### src/rtl/mc_ctrl_pkg.sv
// Shared encodings for the multi-cycle controller: state codes, datapath
// select/opcode encodings, decoded instruction classes and opcode/funct values.
package mc_ctrl_pkg;

    typedef enum logic [2:0] {
        FETCH  = 3'b000,
        DECODE = 3'b001,
        EXEC   = 3'b010,
        MEM    = 3'b011,
        WB     = 3'b100
    } state_t;

    typedef enum logic [3:0] {
        CLS_RALU,
        CLS_SHIFT,
        CLS_JR,
        CLS_J,
        CLS_JAL,
        CLS_BEQ,
        CLS_BNE,
        CLS_ADDI,
        CLS_ORI,
        CLS_LW,
        CLS_SW,
        CLS_ILL
    } iclass_t;

    // Register file destination select
    localparam logic [1:0] RD_RT = 2'b00;
    localparam logic [1:0] RD_RD = 2'b01;
    localparam logic [1:0] RD_RA = 2'b10;

    // ALU B-operand select
    localparam logic [1:0] ALUSRC_REG  = 2'b00;
    localparam logic [1:0] ALUSRC_IMM  = 2'b01;
    localparam logic [1:0] ALUSRC_SHA  = 2'b10;
    localparam logic [1:0] ALUSRC_ZERO = 2'b11;

    // Register file write-data select
    localparam logic [1:0] DM2REG  = 2'b00;
    localparam logic [1:0] ALU2REG = 2'b01;
    localparam logic [1:0] NPC2REG = 2'b10;

    // Next-PC select
    localparam logic [1:0] NPC_PLUS4  = 2'b00;
    localparam logic [1:0] NPC_BRANCH = 2'b01;
    localparam logic [1:0] NPC_JUMP   = 2'b10;
    localparam logic [1:0] NPC_JR     = 2'b11;

    // ALU operation
    localparam logic [3:0] ALU_ADD = 4'b0000;
    localparam logic [3:0] ALU_SUB = 4'b0001;
    localparam logic [3:0] ALU_AND = 4'b0010;
    localparam logic [3:0] ALU_OR  = 4'b0011;
    localparam logic [3:0] ALU_SLT = 4'b0100;
    localparam logic [3:0] ALU_SLL = 4'b0101;
    localparam logic [3:0] ALU_SRL = 4'b0110;

    // Primary opcodes
    localparam logic [5:0] OP_RTYPE = 6'b000000;
    localparam logic [5:0] OP_J     = 6'b000010;
    localparam logic [5:0] OP_JAL   = 6'b000011;
    localparam logic [5:0] OP_BEQ   = 6'b000100;
    localparam logic [5:0] OP_BNE   = 6'b000101;
    localparam logic [5:0] OP_ADDI  = 6'b001000;
    localparam logic [5:0] OP_ORI   = 6'b001101;
    localparam logic [5:0] OP_LW    = 6'b100011;
    localparam logic [5:0] OP_SW    = 6'b101011;

    // R-type function codes
    localparam logic [5:0] FN_ADD = 6'b100000;
    localparam logic [5:0] FN_SUB = 6'b100010;
    localparam logic [5:0] FN_AND = 6'b100100;
    localparam logic [5:0] FN_OR  = 6'b100101;
    localparam logic [5:0] FN_SLT = 6'b101010;
    localparam logic [5:0] FN_SLL = 6'b000000;
    localparam logic [5:0] FN_SRL = 6'b000010;
    localparam logic [5:0] FN_JR  = 6'b001000;

    // R-type results go to rd; everything else that writes back uses rt
    function automatic logic writes_rd(input iclass_t cls);
        return (cls == CLS_RALU) || (cls == CLS_SHIFT);
    endfunction

endpackage

### src/rtl/mc_ctrl_if.sv
// Controller <-> datapath bundle: instruction fields and flags in, strobes,
// selects and the retired-instruction count out.
interface mc_ctrl_if;

    logic [5:0]  Op;
    logic [5:0]  Funct;
    logic        Zero;
    logic        mem_ready;

    logic        PCWrite;
    logic        IRWrite;
    logic        RegWrite;
    logic        MemRead;
    logic        MemWrite;
    logic [1:0]  RegDst;
    logic [1:0]  ALUSrc;
    logic [1:0]  ToReg;
    logic [1:0]  NPCOp;
    logic [3:0]  ALUOp;
    logic        illegal;
    logic [31:0] retired;

    modport master (
        input  Op, Funct, Zero, mem_ready,
        output PCWrite, IRWrite, RegWrite, MemRead, MemWrite,
        output RegDst, ALUSrc, ToReg, NPCOp, ALUOp, illegal, retired
    );

    modport slave (
        output Op, Funct, Zero, mem_ready,
        input  PCWrite, IRWrite, RegWrite, MemRead, MemWrite,
        input  RegDst, ALUSrc, ToReg, NPCOp, ALUOp, illegal, retired
    );

endinterface

### src/rtl/mc_ctrl_dec.sv
// Combinational instruction decoder: maps Op/Funct to an instruction class,
// the ALU operation that class needs, and an illegal-instruction flag.
module mc_ctrl_dec
    import mc_ctrl_pkg::*;
(
    input  logic [5:0] op,
    input  logic [5:0] funct,
    output iclass_t    cls,
    output logic [3:0] aluop,
    output logic       illegal
);

    // Classify the instruction; anything outside the decoded set is illegal
    always_comb begin
        cls   = CLS_ILL;
        aluop = ALU_ADD;
        case (op)
            OP_RTYPE: begin
                case (funct)
                    FN_ADD:  begin cls = CLS_RALU;  aluop = ALU_ADD; end
                    FN_SUB:  begin cls = CLS_RALU;  aluop = ALU_SUB; end
                    FN_AND:  begin cls = CLS_RALU;  aluop = ALU_AND; end
                    FN_OR:   begin cls = CLS_RALU;  aluop = ALU_OR;  end
                    FN_SLT:  begin cls = CLS_RALU;  aluop = ALU_SLT; end
                    FN_SLL:  begin cls = CLS_SHIFT; aluop = ALU_SLL; end
                    FN_SRL:  begin cls = CLS_SHIFT; aluop = ALU_SRL; end
                    FN_JR:   begin cls = CLS_JR; end
                    default: begin cls = CLS_ILL; end
                endcase
            end
            OP_J:    cls = CLS_J;
            OP_JAL:  cls = CLS_JAL;
            OP_BEQ:  begin cls = CLS_BEQ;  aluop = ALU_SUB; end
            OP_BNE:  begin cls = CLS_BNE;  aluop = ALU_SUB; end
            OP_ADDI: begin cls = CLS_ADDI; aluop = ALU_ADD; end
            OP_ORI:  begin cls = CLS_ORI;  aluop = ALU_OR;  end
            OP_LW:   begin cls = CLS_LW;   aluop = ALU_ADD; end
            OP_SW:   begin cls = CLS_SW;   aluop = ALU_ADD; end
            default: cls = CLS_ILL;
        endcase
    end

    assign illegal = (cls == CLS_ILL);

endmodule

### src/rtl/mc_ctrl.sv
// Multi-cycle MIPS-subset controller: FETCH/DECODE/EXEC/MEM/WB sequencer that
// drives datapath strobes and selects, and counts retired instructions.
module mc_ctrl
    import mc_ctrl_pkg::*;
(
    input  logic      clk,
    input  logic      rstn,
    mc_ctrl_if.master bus
);

    state_t      state;
    state_t      next_state;
    iclass_t     cls;
    logic [3:0]  dec_aluop;
    logic        dec_illegal;

    logic        pc_write;
    logic        ir_write;
    logic        reg_write;
    logic        mem_read;
    logic        mem_write;
    logic        illegal_pulse;
    logic [1:0]  reg_dst;
    logic [1:0]  alu_src;
    logic [1:0]  to_reg;
    logic [1:0]  npc_op;
    logic [3:0]  alu_op;
    logic        retire;
    logic [31:0] retired_q;

    mc_ctrl_dec u_dec (
        .op      (bus.Op),
        .funct   (bus.Funct),
        .cls     (cls),
        .aluop   (dec_aluop),
        .illegal (dec_illegal)
    );

    // State register; reset returns to FETCH and abandons any instruction
    always_ff @(posedge clk) begin
        if (!rstn) begin
            state <= FETCH;
        end else begin
            state <= next_state;
        end
    end

    // Next-state and output decode for the current state and instruction class
    always_comb begin
        next_state    = state;
        pc_write      = 1'b0;
        ir_write      = 1'b0;
        reg_write     = 1'b0;
        mem_read      = 1'b0;
        mem_write     = 1'b0;
        illegal_pulse = 1'b0;
        reg_dst       = RD_RT;
        alu_src       = ALUSRC_REG;
        to_reg        = DM2REG;
        npc_op        = NPC_PLUS4;
        alu_op        = ALU_ADD;
        case (state)
            FETCH: begin
                mem_read = 1'b1;
                if (bus.mem_ready) begin
                    ir_write   = 1'b1;
                    pc_write   = 1'b1;
                    npc_op     = NPC_PLUS4;
                    next_state = DECODE;
                end
            end
            DECODE: begin
                case (cls)
                    CLS_J: begin
                        pc_write   = 1'b1;
                        npc_op     = NPC_JUMP;
                        next_state = FETCH;
                    end
                    CLS_JAL: begin
                        pc_write   = 1'b1;
                        npc_op     = NPC_JUMP;
                        reg_write  = 1'b1;
                        reg_dst    = RD_RA;
                        to_reg     = NPC2REG;
                        next_state = FETCH;
                    end
                    CLS_JR: begin
                        pc_write   = 1'b1;
                        npc_op     = NPC_JR;
                        next_state = FETCH;
                    end
                    CLS_ILL: begin
                        illegal_pulse = dec_illegal;
                        next_state    = FETCH;
                    end
                    default: next_state = EXEC;
                endcase
            end
            EXEC: begin
                case (cls)
                    CLS_RALU: begin
                        alu_src    = ALUSRC_REG;
                        alu_op     = dec_aluop;
                        next_state = WB;
                    end
                    CLS_SHIFT: begin
                        alu_src    = ALUSRC_SHA;
                        alu_op     = dec_aluop;
                        next_state = WB;
                    end
                    CLS_ADDI, CLS_ORI: begin
                        alu_src    = ALUSRC_IMM;
                        alu_op     = dec_aluop;
                        next_state = WB;
                    end
                    CLS_LW, CLS_SW: begin
                        alu_src    = ALUSRC_IMM;
                        alu_op     = dec_aluop;
                        next_state = MEM;
                    end
                    CLS_BEQ, CLS_BNE: begin
                        alu_src = ALUSRC_REG;
                        alu_op  = dec_aluop;
                        if ((cls == CLS_BEQ && bus.Zero) || (cls == CLS_BNE && !bus.Zero)) begin
                            pc_write = 1'b1;
                            npc_op   = NPC_BRANCH;
                        end
                        next_state = FETCH;
                    end
                    default: next_state = FETCH;
                endcase
            end
            MEM: begin
                case (cls)
                    CLS_LW: begin
                        mem_read = 1'b1;
                        if (bus.mem_ready) begin
                            next_state = WB;
                        end
                    end
                    CLS_SW: begin
                        mem_write = 1'b1;
                        if (bus.mem_ready) begin
                            next_state = FETCH;
                        end
                    end
                    default: next_state = FETCH;
                endcase
            end
            WB: begin
                reg_write  = 1'b1;
                reg_dst    = writes_rd(cls) ? RD_RD : RD_RT;
                to_reg     = (cls == CLS_LW) ? DM2REG : ALU2REG;
                next_state = FETCH;
            end
            default: next_state = FETCH;
        endcase
    end

    // An instruction retires when control returns to FETCH, except for an illegal one
    assign retire = (state != FETCH) && (next_state == FETCH) &&
                    !((state == DECODE) && dec_illegal);

    // Retired-instruction counter, wrapping naturally at 32 bits
    always_ff @(posedge clk) begin
        if (!rstn) begin
            retired_q <= '0;
        end else if (retire) begin
            retired_q <= retired_q + 32'd1;
        end
    end

    assign bus.PCWrite  = rstn & pc_write;
    assign bus.IRWrite  = rstn & ir_write;
    assign bus.RegWrite = rstn & reg_write;
    assign bus.MemRead  = rstn & mem_read;
    assign bus.MemWrite = rstn & mem_write;
    assign bus.illegal  = rstn & illegal_pulse;
    assign bus.RegDst   = rstn ? reg_dst : 2'b00;
    assign bus.ALUSrc   = rstn ? alu_src : 2'b00;
    assign bus.ToReg    = rstn ? to_reg  : 2'b00;
    assign bus.NPCOp    = rstn ? npc_op  : 2'b00;
    assign bus.ALUOp    = rstn ? alu_op  : 4'b0000;
    assign bus.retired  = retired_q;

endmodule

### src/flat_wrapper.sv
// flat-port wrapper written by rule: the top's interface ports become plain ports
module mc_ctrl_flat import mc_ctrl_pkg::*;
  (clk, rstn, bus_Op, bus_Funct, bus_Zero, bus_mem_ready, bus_PCWrite, bus_IRWrite, bus_RegWrite, bus_MemRead, bus_MemWrite, bus_RegDst, bus_ALUSrc, bus_ToReg, bus_NPCOp, bus_ALUOp, bus_illegal, bus_retired);
  mc_ctrl_if bus_i ();
  input  logic clk;
  input  logic rstn;
  input wire logic [$bits(bus_i.Op)-1:0] bus_Op;
  input wire logic [$bits(bus_i.Funct)-1:0] bus_Funct;
  input wire logic [$bits(bus_i.Zero)-1:0] bus_Zero;
  input wire logic [$bits(bus_i.mem_ready)-1:0] bus_mem_ready;
  output wire logic [$bits(bus_i.PCWrite)-1:0] bus_PCWrite;
  output wire logic [$bits(bus_i.IRWrite)-1:0] bus_IRWrite;
  output wire logic [$bits(bus_i.RegWrite)-1:0] bus_RegWrite;
  output wire logic [$bits(bus_i.MemRead)-1:0] bus_MemRead;
  output wire logic [$bits(bus_i.MemWrite)-1:0] bus_MemWrite;
  output wire logic [$bits(bus_i.RegDst)-1:0] bus_RegDst;
  output wire logic [$bits(bus_i.ALUSrc)-1:0] bus_ALUSrc;
  output wire logic [$bits(bus_i.ToReg)-1:0] bus_ToReg;
  output wire logic [$bits(bus_i.NPCOp)-1:0] bus_NPCOp;
  output wire logic [$bits(bus_i.ALUOp)-1:0] bus_ALUOp;
  output wire logic [$bits(bus_i.illegal)-1:0] bus_illegal;
  output wire logic [$bits(bus_i.retired)-1:0] bus_retired;
  assign bus_i.Op = bus_Op;
  assign bus_i.Funct = bus_Funct;
  assign bus_i.Zero = bus_Zero;
  assign bus_i.mem_ready = bus_mem_ready;
  assign bus_PCWrite = bus_i.PCWrite;
  assign bus_IRWrite = bus_i.IRWrite;
  assign bus_RegWrite = bus_i.RegWrite;
  assign bus_MemRead = bus_i.MemRead;
  assign bus_MemWrite = bus_i.MemWrite;
  assign bus_RegDst = bus_i.RegDst;
  assign bus_ALUSrc = bus_i.ALUSrc;
  assign bus_ToReg = bus_i.ToReg;
  assign bus_NPCOp = bus_i.NPCOp;
  assign bus_ALUOp = bus_i.ALUOp;
  assign bus_illegal = bus_i.illegal;
  assign bus_retired = bus_i.retired;
  mc_ctrl u_core (.clk(clk), .rstn(rstn), .bus(bus_i));
endmodule
### config.mk
export PLATFORM = ihp-sg13g2
export DESIGN_NAME = mc_ctrl_flat
export DESIGN_NICKNAME = d
export VERILOG_FILES = /design/src/rtl/mc_ctrl_pkg.sv /design/src/rtl/mc_ctrl_if.sv /design/src/rtl/mc_ctrl_dec.sv /design/src/rtl/mc_ctrl.sv /design/src/flat_wrapper.sv
export SDC_FILE = /design/constraint.sdc
export NUM_CORES = 1
export LEC_CHECK = 0
export ABC_AREA = 1
export BUFFER_PORTS_ARGS = -buffer_cell sg13g2_buf_2
export CELL_PAD_IN_SITES_DETAIL_PLACEMENT = 0
export CELL_PAD_IN_SITES_GLOBAL_PLACEMENT = 2
export CORE_MARGIN = 18
export CORE_UTILIZATION = 32
export CTS_CLUSTER_DIAMETER = 150
export DETAILED_ROUTE_END_ITERATION = 16
export GPL_ROUTABILITY_DRIVEN = 1
export HOLD_SLACK_MARGIN = 0.06
export PLACE_DENSITY_LB_ADDON = 0.1
export SETUP_SLACK_MARGIN = 0.05
export SYNTH_ARGS = -nofsm -noshare
export SYNTH_HDL_FRONTEND = slang
export SYNTH_SLANG_ARGS = --single-unit
### constraint.sdc
create_clock -name clk -period 2.07 [get_ports clk]
set_input_delay 0.1035 -clock clk [delete_from_list [all_inputs] [get_ports clk]]
set_output_delay 0.1035 -clock clk [all_outputs]
set_load 0.02 [all_outputs]
==> metrics.yaml, run 1 <==
gp_congestion: 0.520
rr_worst_depth: 17
hpwlAfterDp_um: 7210
drv_fanout: 0
routed_wl_um: 8800
ios: 66
synth-seq-cells: 35
yosysWarnings: 1
cts.sinks: 35
hold_path_depth: 3
ir_worst_vdd_v: 0.00257
cp_data_required_time_ns: 2.17
fin_crit_sh_pct: 88.2
num_antenna_cells: 0
crit_start: "u_core.bus.retired[4]"
gr-total-overflow: 0
portBuffers: 64
path_clk_slew_ns: 0.04
whs_ns: 0.0731
num_vias: 2268
crit_path_end_kind: "flip-flop"
drcViolationCount: 0
cts_tree: "built"
drive_gt1_share_pct: 26.2
hold_end: "u_core.bus.retired[29]"
ant_nets: 0
p_total_uw: 1340
cts_buffers: 9
grt_pass1_wl_um: 14600
worstReg2RegStart: "u_core.bus.retired[4]"
ctsRootBufferMaster: "buf_4"
drt_iter0_drc: 79
syn_avg_cell_area_sq_um: 12.9
layout.nets: 460
drv_cap: 0
rows: 29
path_max_fanout: 3
ys_seq_area_share_pct: 41.9
fin_skew_ns: 0.00469
slew_headroom_pct: 91.7
die_x_um: 149
first_global_vias: 2422
grt_max_degree: 9
tns_ns: 0
start_util_pct: 33.1
dieArea_sq_um: 22200
finalSetupViolations: 0
n_fill_cell: 837
status: "finished clean"
clk_latency_ns: 0.22
hold_path.class: "input port to flip-flop"
design.core.area_sq_um: 12400
synth_cells: 318
p_per_area_nw_per_um2: 255
yosysUniqueCellTypes: 27
cts.path.max_buffers: 2
slew_violations: 0
wl_per_cell_um: 19.7
fin_ws_ns: 0.245
path_class: "flip-flop to flip-flop"
period_needed_ns: 1.82
max_freq_mhz: 548
netlist_area_sq_um: 4090
leakagePower_uw: 0.451
hold_start: "rstn"
rsz0062_at_grt: "true"
crit_arrival_ns: 1.93
hold_viol: 0
tightestPinTransition_ns: 0.209
drt-pass1-iter-count: 4
timing.rr.end: "u_core.bus.retired[21]"
utilization_pct: 42.6
fp.dieH_um: 149
post-place-ws_ns: 0.00736
cp-start-kind: "flip-flop"
rrSetupSlack_ns: 0.25
syn_to_final_growth_pct: 28.9
antenna_found_initial: 0
tapCellCount: 0
grt_use_total_pct: 5.74
h-tree-depth: 3
vias_per_cell: 5.07
## critical path: stages, from the launching register on
cell and delay (ns):
dfrbpq_2 0.20, nand3_1 0.11, nor2_2 0.09, inv_2 0.04
nor3_2 0.10, nand3_1 0.13, nor3_2 0.12, nand2_2 0.08
nor3_2 0.07, nand4_1 0.13, nor2b_1 0.11, nand2_1 0.08
inv_2 0.04, nand3_1 0.10, nor2b_2 0.08, and2_1 0.10
buf_1 0.08, nor3_2 0.03
## power breakdown
part | switching, uW | total (uW) | internal [uW]
registers | 2.43 | 920 | 917
clock network | 167 | 334 | 166
logic | 57.5 | 87.7 | 30.2
## timing repair
item                       CTS  global route
setup endpoints to repair    1             6
setup buffers                4             7
resized for setup            1            16
pin swaps                    1             6
hold buffers                 0             0
## area by class of cell
| class | count | area, sq um | share of cell area, % |
|---|---|---|---|
| sequential | 35 | 1720 | 32.6 |
| multi-input combinational | 235 | 2150 | 40.8 |
| inverter | 40 | 230 | 4.37 |
| clock inverter | 5 | 27.2 | 0.516 |
| clock buffer | 9 | 131 | 2.48 |
| timing repair buffer | 87 | 749 | 14.2 |
| tie | 36 | 261 | 4.96 |
## synth_stat cells (all sizes together)
cell type	instances	area share, %
and2	2	0.44
inv	40	5.5
nand2b	4	0.89
nand3	26	5.8
tiehi	1	0.18
a21oi	10	2.2
nor4	2	0.53
buf	6	1.1
or4	1	0.40
dfrbpq	35	42
nor3	41	10
nand3b	1	0.31
nand4	10	2.7
nor2	67	12
a21o	1	0.31
xnor2	1	0.35
nor2b	18	4.3
tielo	1	0.18
nand2	43	8.4
o21ai	5	1.1
and3	3	0.93
## placed cells by master, fill, tap and decap left out
cell      instances
buf_2            65
nor2_1           60
inv_1            40
tiehi            35
nand2_1          32
dfrbpq_1         32
nor3_1           29
nand3_1          26
buf_1            22
nor2b_1          14
nor3_2           12
nand2_2          11
nand4_1          10
a21oi_1          10
buf_4             9
nor2_2            7
o21ai_1           5
nand2b_1          4
inv_2             4
nor2b_2           4
and3_1            3
dfrbpq_2          3
nor4_1            2
and2_1            2
nand3b_1          1
or4_2             1
a21o_1            1
inv_4             1
xnor2_1           1
tielo             1
## worst max path at each step
stage	endpoint	cells past startpoint
detailed placement	u_core.bus.retired[22]	17
floorplan	u_core.bus.retired[22]	17
global placement	u_core.bus.retired[22]	17
CTS	u_core.bus.retired[21]	17
global route	u_core.bus.retired[21]	17
finish	u_core.bus.retired[21]	17
## through the flow
step / cell area [sq um] / cells
after floorplan: 4340 / 352
after global placement: 4960 / 422
after detailed placement: 4960 / 422
after CTS: 5150 / 440
after global routing: 5270 / 447
final: 5270 / 447
## layer usage
metal	vias up	GRT usage, %	wire length, um	share of wire (%)
Metal5	-	0	0	0
Metal2	980	13.8	4690	53
Metal3	8	9.62	4070	46
Metal1	1280	-	-	-
Metal4	0	0	37	0.42
## registers in the layout (all words and copies together) (netlist names)
name,flops
u_core.state,3
u_core.bus.retired,32
## cell families after synthesis
logic type / Yosys count / synth area share (%)
AOI/OAI and AO/OA: 16 / 3.64
xor gates and xnor gates: 1 / 0.355
buffers and inverters: 46 / 6.61
DFF: 35 / 41.9
other: 2 / 0.355
and+or+nand+nor: 218 / 47.1
Note: power is estimated with default switching activity, not from simulation.
==> run 2, diff against run 1 <==
--- a/config.mk
+++ b/config.mk
@@ -10,7 +10,8 @@
 export CELL_PAD_IN_SITES_DETAIL_PLACEMENT = 0
 export CELL_PAD_IN_SITES_GLOBAL_PLACEMENT = 2
 export CORE_MARGIN = 18
-export CORE_UTILIZATION = 32
+export CORE_UTILIZATION = 33
+export CTS_BUF_LIST = sg13g2_buf_2
 export CTS_CLUSTER_DIAMETER = 150
 export DETAILED_ROUTE_END_ITERATION = 16
 export GPL_ROUTABILITY_DRIVEN = 1
==> run 2 against run 1 <==
Compared with the run above: largest cell class unchanged; die area down 2.3%; hold slack improved by 0.15 ns; sequential power is 0.5% lower; global-route usage hardly changed; final cell count grew 0.89%; flip-flop and latch count stayed put; critical path depth did not move; utilization rose by 0.56 points; final area fell by 0.41%.
==> metrics.yaml, run 2 (synthesis results as in run 1) <==
status: "finished clean"
cts_tree: "built"
utilization_pct: 43.2  # +0.56 points
cts_buffers: 9  # unchanged
design.core.area_sq_um: 12200  # -1.7%
clk_latency_ns: 0.24  # +0.02 ns
hold_viol: 0  # unchanged
ir_worst_vdd_v: 0.00241  # -6.0%
slew_violations: 0  # unchanged
seq_area_sq_um: 1720  # +0.21%
ios: 66  # unchanged
drv_cap: 0  # unchanged
grt_max_degree: 9  # unchanged
hpwlAfterDp_um: 7190  # -0.27%
ant_nets: 0  # unchanged
portBuffers: 64  # unchanged
path_max_fanout: 4  # +1
antenna_found_initial: 0  # unchanged
path_clk_slew_ns: 0.06  # +0.02 ns
drt_iter0_drc: 106  # +34%
drive_gt1_share_pct: 25.3  # -0.90 points
multi_input_area_sq_um: 2130  # -1.0%
slew_headroom_pct: 91.7  # about the same
routed_wl_um: 8690  # -1.2%
h-tree-depth: 3  # unchanged
hold_path.class: "input port to flip-flop"
p_total_uw: 1260  # -6.2%
crit_arrival_ns: 1.99  # +0.06 ns
num_vias: 2272  # +0.18%
finalSetupViolations: 0  # unchanged
start_util_pct: 33.6  # +0.57 points
ctsRootBufferMaster: "buf_2"
layout_common_cells: "73 x buf_2, 61 x nor2_1, 40 x inv_1, 35 x tiehi, 33 x nand2_1"
path_class: "flip-flop to flip-flop"
fin_crit_sh_pct: 90.3  # +2.1 points
max_freq_mhz: 535  # -2.3%
largest_reg_flops: 32  # unchanged
grt_pass1_wl_um: 14300  # -2.0%
gr-total-overflow: 0  # unchanged
drcViolationCount: 0  # unchanged
cts.path.max_buffers: 2  # unchanged
syn_to_final_growth_pct: 28.3
wl_per_cell_um: 19.3  # -2.1%
fp.dieH_um: 147  # -1.2%
cts.sinks: 35  # unchanged
die_x_um: 147  # -1.2%
vias_per_cell: 5.04  # -0.71%
period_needed_ns: 1.87  # +0.0436 ns
n_fill_cell: 840  # +0.36%
p_per_area_nw_per_um2: 240  # -5.8%
cp-start-kind: "flip-flop"
rsz0062_at_grt: "true"
dieArea_sq_um: 21700  # -2.3%
drt-pass1-iter-count: 4  # unchanged
rrSetupSlack_ns: 0.20  # -0.04 ns
cp_data_required_time_ns: 2.19  # +0.02 ns
rows: 29  # unchanged
first_global_vias: 2420  # -0.083%
grt_use_total_pct: 5.76  # +0.015 points
leakagePower_uw: 0.436  # -3.4%
fin_skew_ns: 0.00743  # +0.00274 ns
gp_congestion: 0.519  # -0.35%
tightestPinTransition_ns: 0.208  # -0.00124 ns
num_antenna_cells: 0  # unchanged
layout.nets: 464  # +0.87%
drv_fanout: 0  # unchanged
final_common_cell: "buf_2"
crit_path_end_kind: "flip-flop"
tapCellCount: 0  # unchanged
run 2: final timing paths:
check,cells past startpoint,startpoint,end
max,17,u_core.bus.retired[2],u_core.bus.retired[22]
min,4,bus_Op[3],u_core.state[2]
max reg2reg,17,u_core.bus.retired[2],u_core.bus.retired[22]
min reg2reg,2,u_core.bus.retired[29],u_core.bus.retired[29]
run 2: where the power goes:
group | total (uW) | switching [uW] | internal (uW)
Clock | 254 | 160 | 92.8
Combinational | 90.3 | 57.5 | 32.7
Sequential | 915 | 2.27 | 913
run 2: routing by layer:
metal	global-route usage [%]	vias to the layer above	wire [um]
Metal2	13.9	977	4720
Metal5	0	-	0
Metal3	9.61	4	3940
Metal4	0	0	31
Metal1	-	1291	-
run 2: worst max-delay path, stage by stage, from the launching register on:
cell,delay (ns)
dfrbpq_2,0.20
nand3_1,0.10
nor2_2,0.09
inv_2,0.05
nor3_2,0.10
nand3_1,0.13
nor3_2,0.14
nand2_2,0.09
nor3_2,0.07
nand4_1,0.13
nor2b_1,0.11
nand2_1,0.08
inv_2,0.04
nand3_1,0.10
nor2b_2,0.09
and2_1,0.11
nor2_1,0.04
nor3_2,0.06
run 2: final cells by class:
type | count | share of cell area (%)
inverters | 40 | 4.39
repair buffers | 91 | 15.1
tie cells | 36 | 4.98
clock inverters | 5 | 0.518
flip-flops and latches | 35 | 32.8
multi-input cells | 235 | 40.6
clock buffers | 9 | 1.56
run 2: metrics by stage:
stage / area [sq um] / worst slack [ns] / hold WS [ns] / instances / TNS (ns)
2_1_floorplan: 4340 / 0.281 / 0.232 / 352 / 0
3_3_place_gp: 4980 / 0.0460 / 0.300 / 425 / 0
3_5_place_dp: 4980 / 0.0300 / 0.300 / 425 / 0
4_1_cts: 5120 / 0.0605 / 0.0788 / 441 / 0
5_1_grt: 5250 / -0.0156 / 0.236 / 451 / -0.0156
6_report: 5250 / 0.202 / 0.226 / 451 / 0
run 2: timing repair:
action,in CTS,in global routing
hold buffers,1,1
setup buffers,1,9
resized for setup,1,13
pin swaps,0,5
setup endpoints to repair,1,5
endpoints found under the hold margin,5,1
==> run 3, diff against run 2 <==
--- a/config.mk
+++ b/config.mk
@@ -9,6 +9,7 @@
 export BUFFER_PORTS_ARGS = -buffer_cell sg13g2_buf_2
 export CELL_PAD_IN_SITES_DETAIL_PLACEMENT = 0
 export CELL_PAD_IN_SITES_GLOBAL_PLACEMENT = 2
+export CORE_ASPECT_RATIO = 1.1
 export CORE_MARGIN = 18
 export CORE_UTILIZATION = 33
 export CTS_BUF_LIST = sg13g2_buf_2
==> run 3 against run 2 <==
Compared with the run above: critical path depth unchanged; die area is essentially flat; utilization is 0.83 points higher; hold slack got worse by 0.13 ns; fmax is 0.87% lower; critical path type unchanged; highest routed layer is now Metal5.
==> metrics.yaml, run 3 (synthesis results as in run 1) <==
dieArea_sq_um: 21700  # about the same
drv_fanout: 0  # unchanged
leakagePower_uw: 0.422  # -3.2%
num_antenna_cells: 0  # unchanged
wl_per_cell_um: 20.0  # +3.9%
tapCellCount: 0  # unchanged
crit_path_top_delay_cell: "dfrbpq_2"
rsz0062_at_grt: "true"
crit_path_end_kind: "flip-flop"
status: "finished clean"
path_clk_slew_ns: 0.06  # about the same
clk_latency_ns: 0.25  # about the same
grt_use_total_pct: 5.94  # +0.19 points
max_freq_mhz: 531  # -0.87%
cts.path.max_buffers: 2  # unchanged
ctsRootBufferMaster: "buf_2"
fin_skew_ns: 0.0129  # +0.00545 ns
fin_crit_sh_pct: 91.1  # +0.79 points
post-place-ws_ns: -0.0407  # -0.0707 ns
ant_nets: 0  # unchanged
drt_iter0_drc: 74  # -30%
cts_tree: "built"
fp.dieH_um: 153  # +3.7%
seq_area_sq_um: 1720  # -0.21%
path_cells: "nand3_1, nor2_2, inv_2, nor3_2, nand3_1, nor3_2, nand2_2, nor3_2, nand4_1, nor2b_1, nand2_1, inv_2, nand3_1, nor2b_1, and2_1, nor2_2, nor3_2"
grt_max_degree: 9  # unchanged
hold_viol: 0  # unchanged
routed_wl_um: 9050  # +4.1%
drv_cap: 0  # unchanged
hold_path.class: "input port to flip-flop"
drive_gt1_share_pct: 26.1  # +0.83 points
cp-start-kind: "flip-flop"
cp_slowest_stage_delay_ns: 0.21  # about the same
p_per_area_nw_per_um2: 239  # -0.33%
path_class: "flip-flop to flip-flop"
num_vias: 2329  # +2.5%
whs_ns: 0.0981  # -0.127 ns
drcViolationCount: 0  # unchanged
finalSetupViolations: 0  # unchanged
fin_ws_ns: 0.185  # -0.0164 ns
die_x_um: 142  # -3.5%
grt_pass1_wl_um: 14700  # +2.9%
ios: 66  # unchanged
hpwlAfterDp_um: 7440  # +3.5%
cp_data_required_time_ns: 2.19  # about the same
layout.nets: 465  # +0.22%
start_util_pct: 34.2  # +0.50 points
gp_congestion: 0.555  # +7.1%
portBuffers: 64  # unchanged
h-tree-depth: 3  # unchanged
p_total_uw: 1260  # about the same
cts.sinks: 35  # unchanged
layout_common_cells: "74 x buf_2, 58 x nor2_1, 40 x inv_1, 35 x tiehi"
period_needed_ns: 1.88  # +0.0164 ns
cts_buffers: 9  # unchanged
drt-pass1-iter-count: 4  # unchanged
syn_to_final_growth_pct: 28.9
final_common_cell: "buf_2"
slew_violations: 0  # unchanged
tightestPinTransition_ns: 0.212  # +0.00398 ns
path_common_cell: "nor3_2"
antenna_found_initial: 0  # unchanged
slew_headroom_pct: 91.6  # -0.16 points
vias_per_cell: 5.15  # +2.3%
rows: 30  # +3.4%
ir_worst_vdd_v: 0.00215  # -11%
gr-total-overflow: 0  # unchanged
multi_input_area_sq_um: 2160  # +1.2%
n_fill_cell: 833  # -0.83%
crit_arrival_ns: 2.00  # about the same
tns_ns: 0  # unchanged
path_max_fanout: 4  # unchanged
design.core.area_sq_um: 12000  # -1.5%
largest_reg_flops: 32  # unchanged
first_global_vias: 2446  # +1.1%
## run 3: power breakdown
group | switching, uW | internal, uW
clock network | 163 | 92.8
registers | 2.45 | 912
logic | 58.5 | 31.1
## run 3: final timing paths
path | start | end | slack [ns] | cells after the start
worst max-delay path | u_core.bus.retired[2] | u_core.bus.retired[22] | 0.19 | 17
worst min-delay path | bus_mem_ready | u_core.state[0] | 0.1 | 3
worst max register to register | u_core.bus.retired[2] | u_core.bus.retired[22] | 0.19 | 17
worst min register to register | u_core.bus.retired[29] | u_core.bus.retired[29] | 0.31 | 2
## run 3: per-layer routing
| layer | wire length (um) | GRT usage [%] |
|---|---|---|
| Metal2 | 4900 | 14.4 |
| Metal4 | 67 | 0 |
| Metal3 | 4070 | 9.83 |
| Metal5 | 13 | 0 |
## run 3: layout make-up
type	instances	share of cell area, %
clock buffers	9	1.55
clock inverters	5	0.516
inverters	40	4.37
multi-input cells	235	40.9
flip-flops and latches	35	32.6
tie cells	36	4.96
repair buffers	92	15.1
## run 3: timing repair
action | in CTS | in global routing
setup endpoints to repair | 2 | 5
pin swaps | 1 | 6
setup buffers | 3 | 9
endpoints found under the hold margin | 5 | 0
resized for setup | 2 | 16
hold buffers | 1 | 0
## run 3: stage by stage
step	std cells	cell area, sq um	util, %
5_1_grt	452	5270	44.0
3_3_place_gp	425	4980	41.6
3_5_place_dp	425	4980	41.6
4_1_cts	443	5140	42.9
6_report	452	5270	44.0
2_1_floorplan	352	4340	-
## run 3: critical path: cells and delay by family, from the launching register on
kind / cells / cell delay, ns
buffers and inverters: 2 / 0.08
flip-flops: 1 / 0.21
AND/OR/NAND/NOR: 15 / 1.47
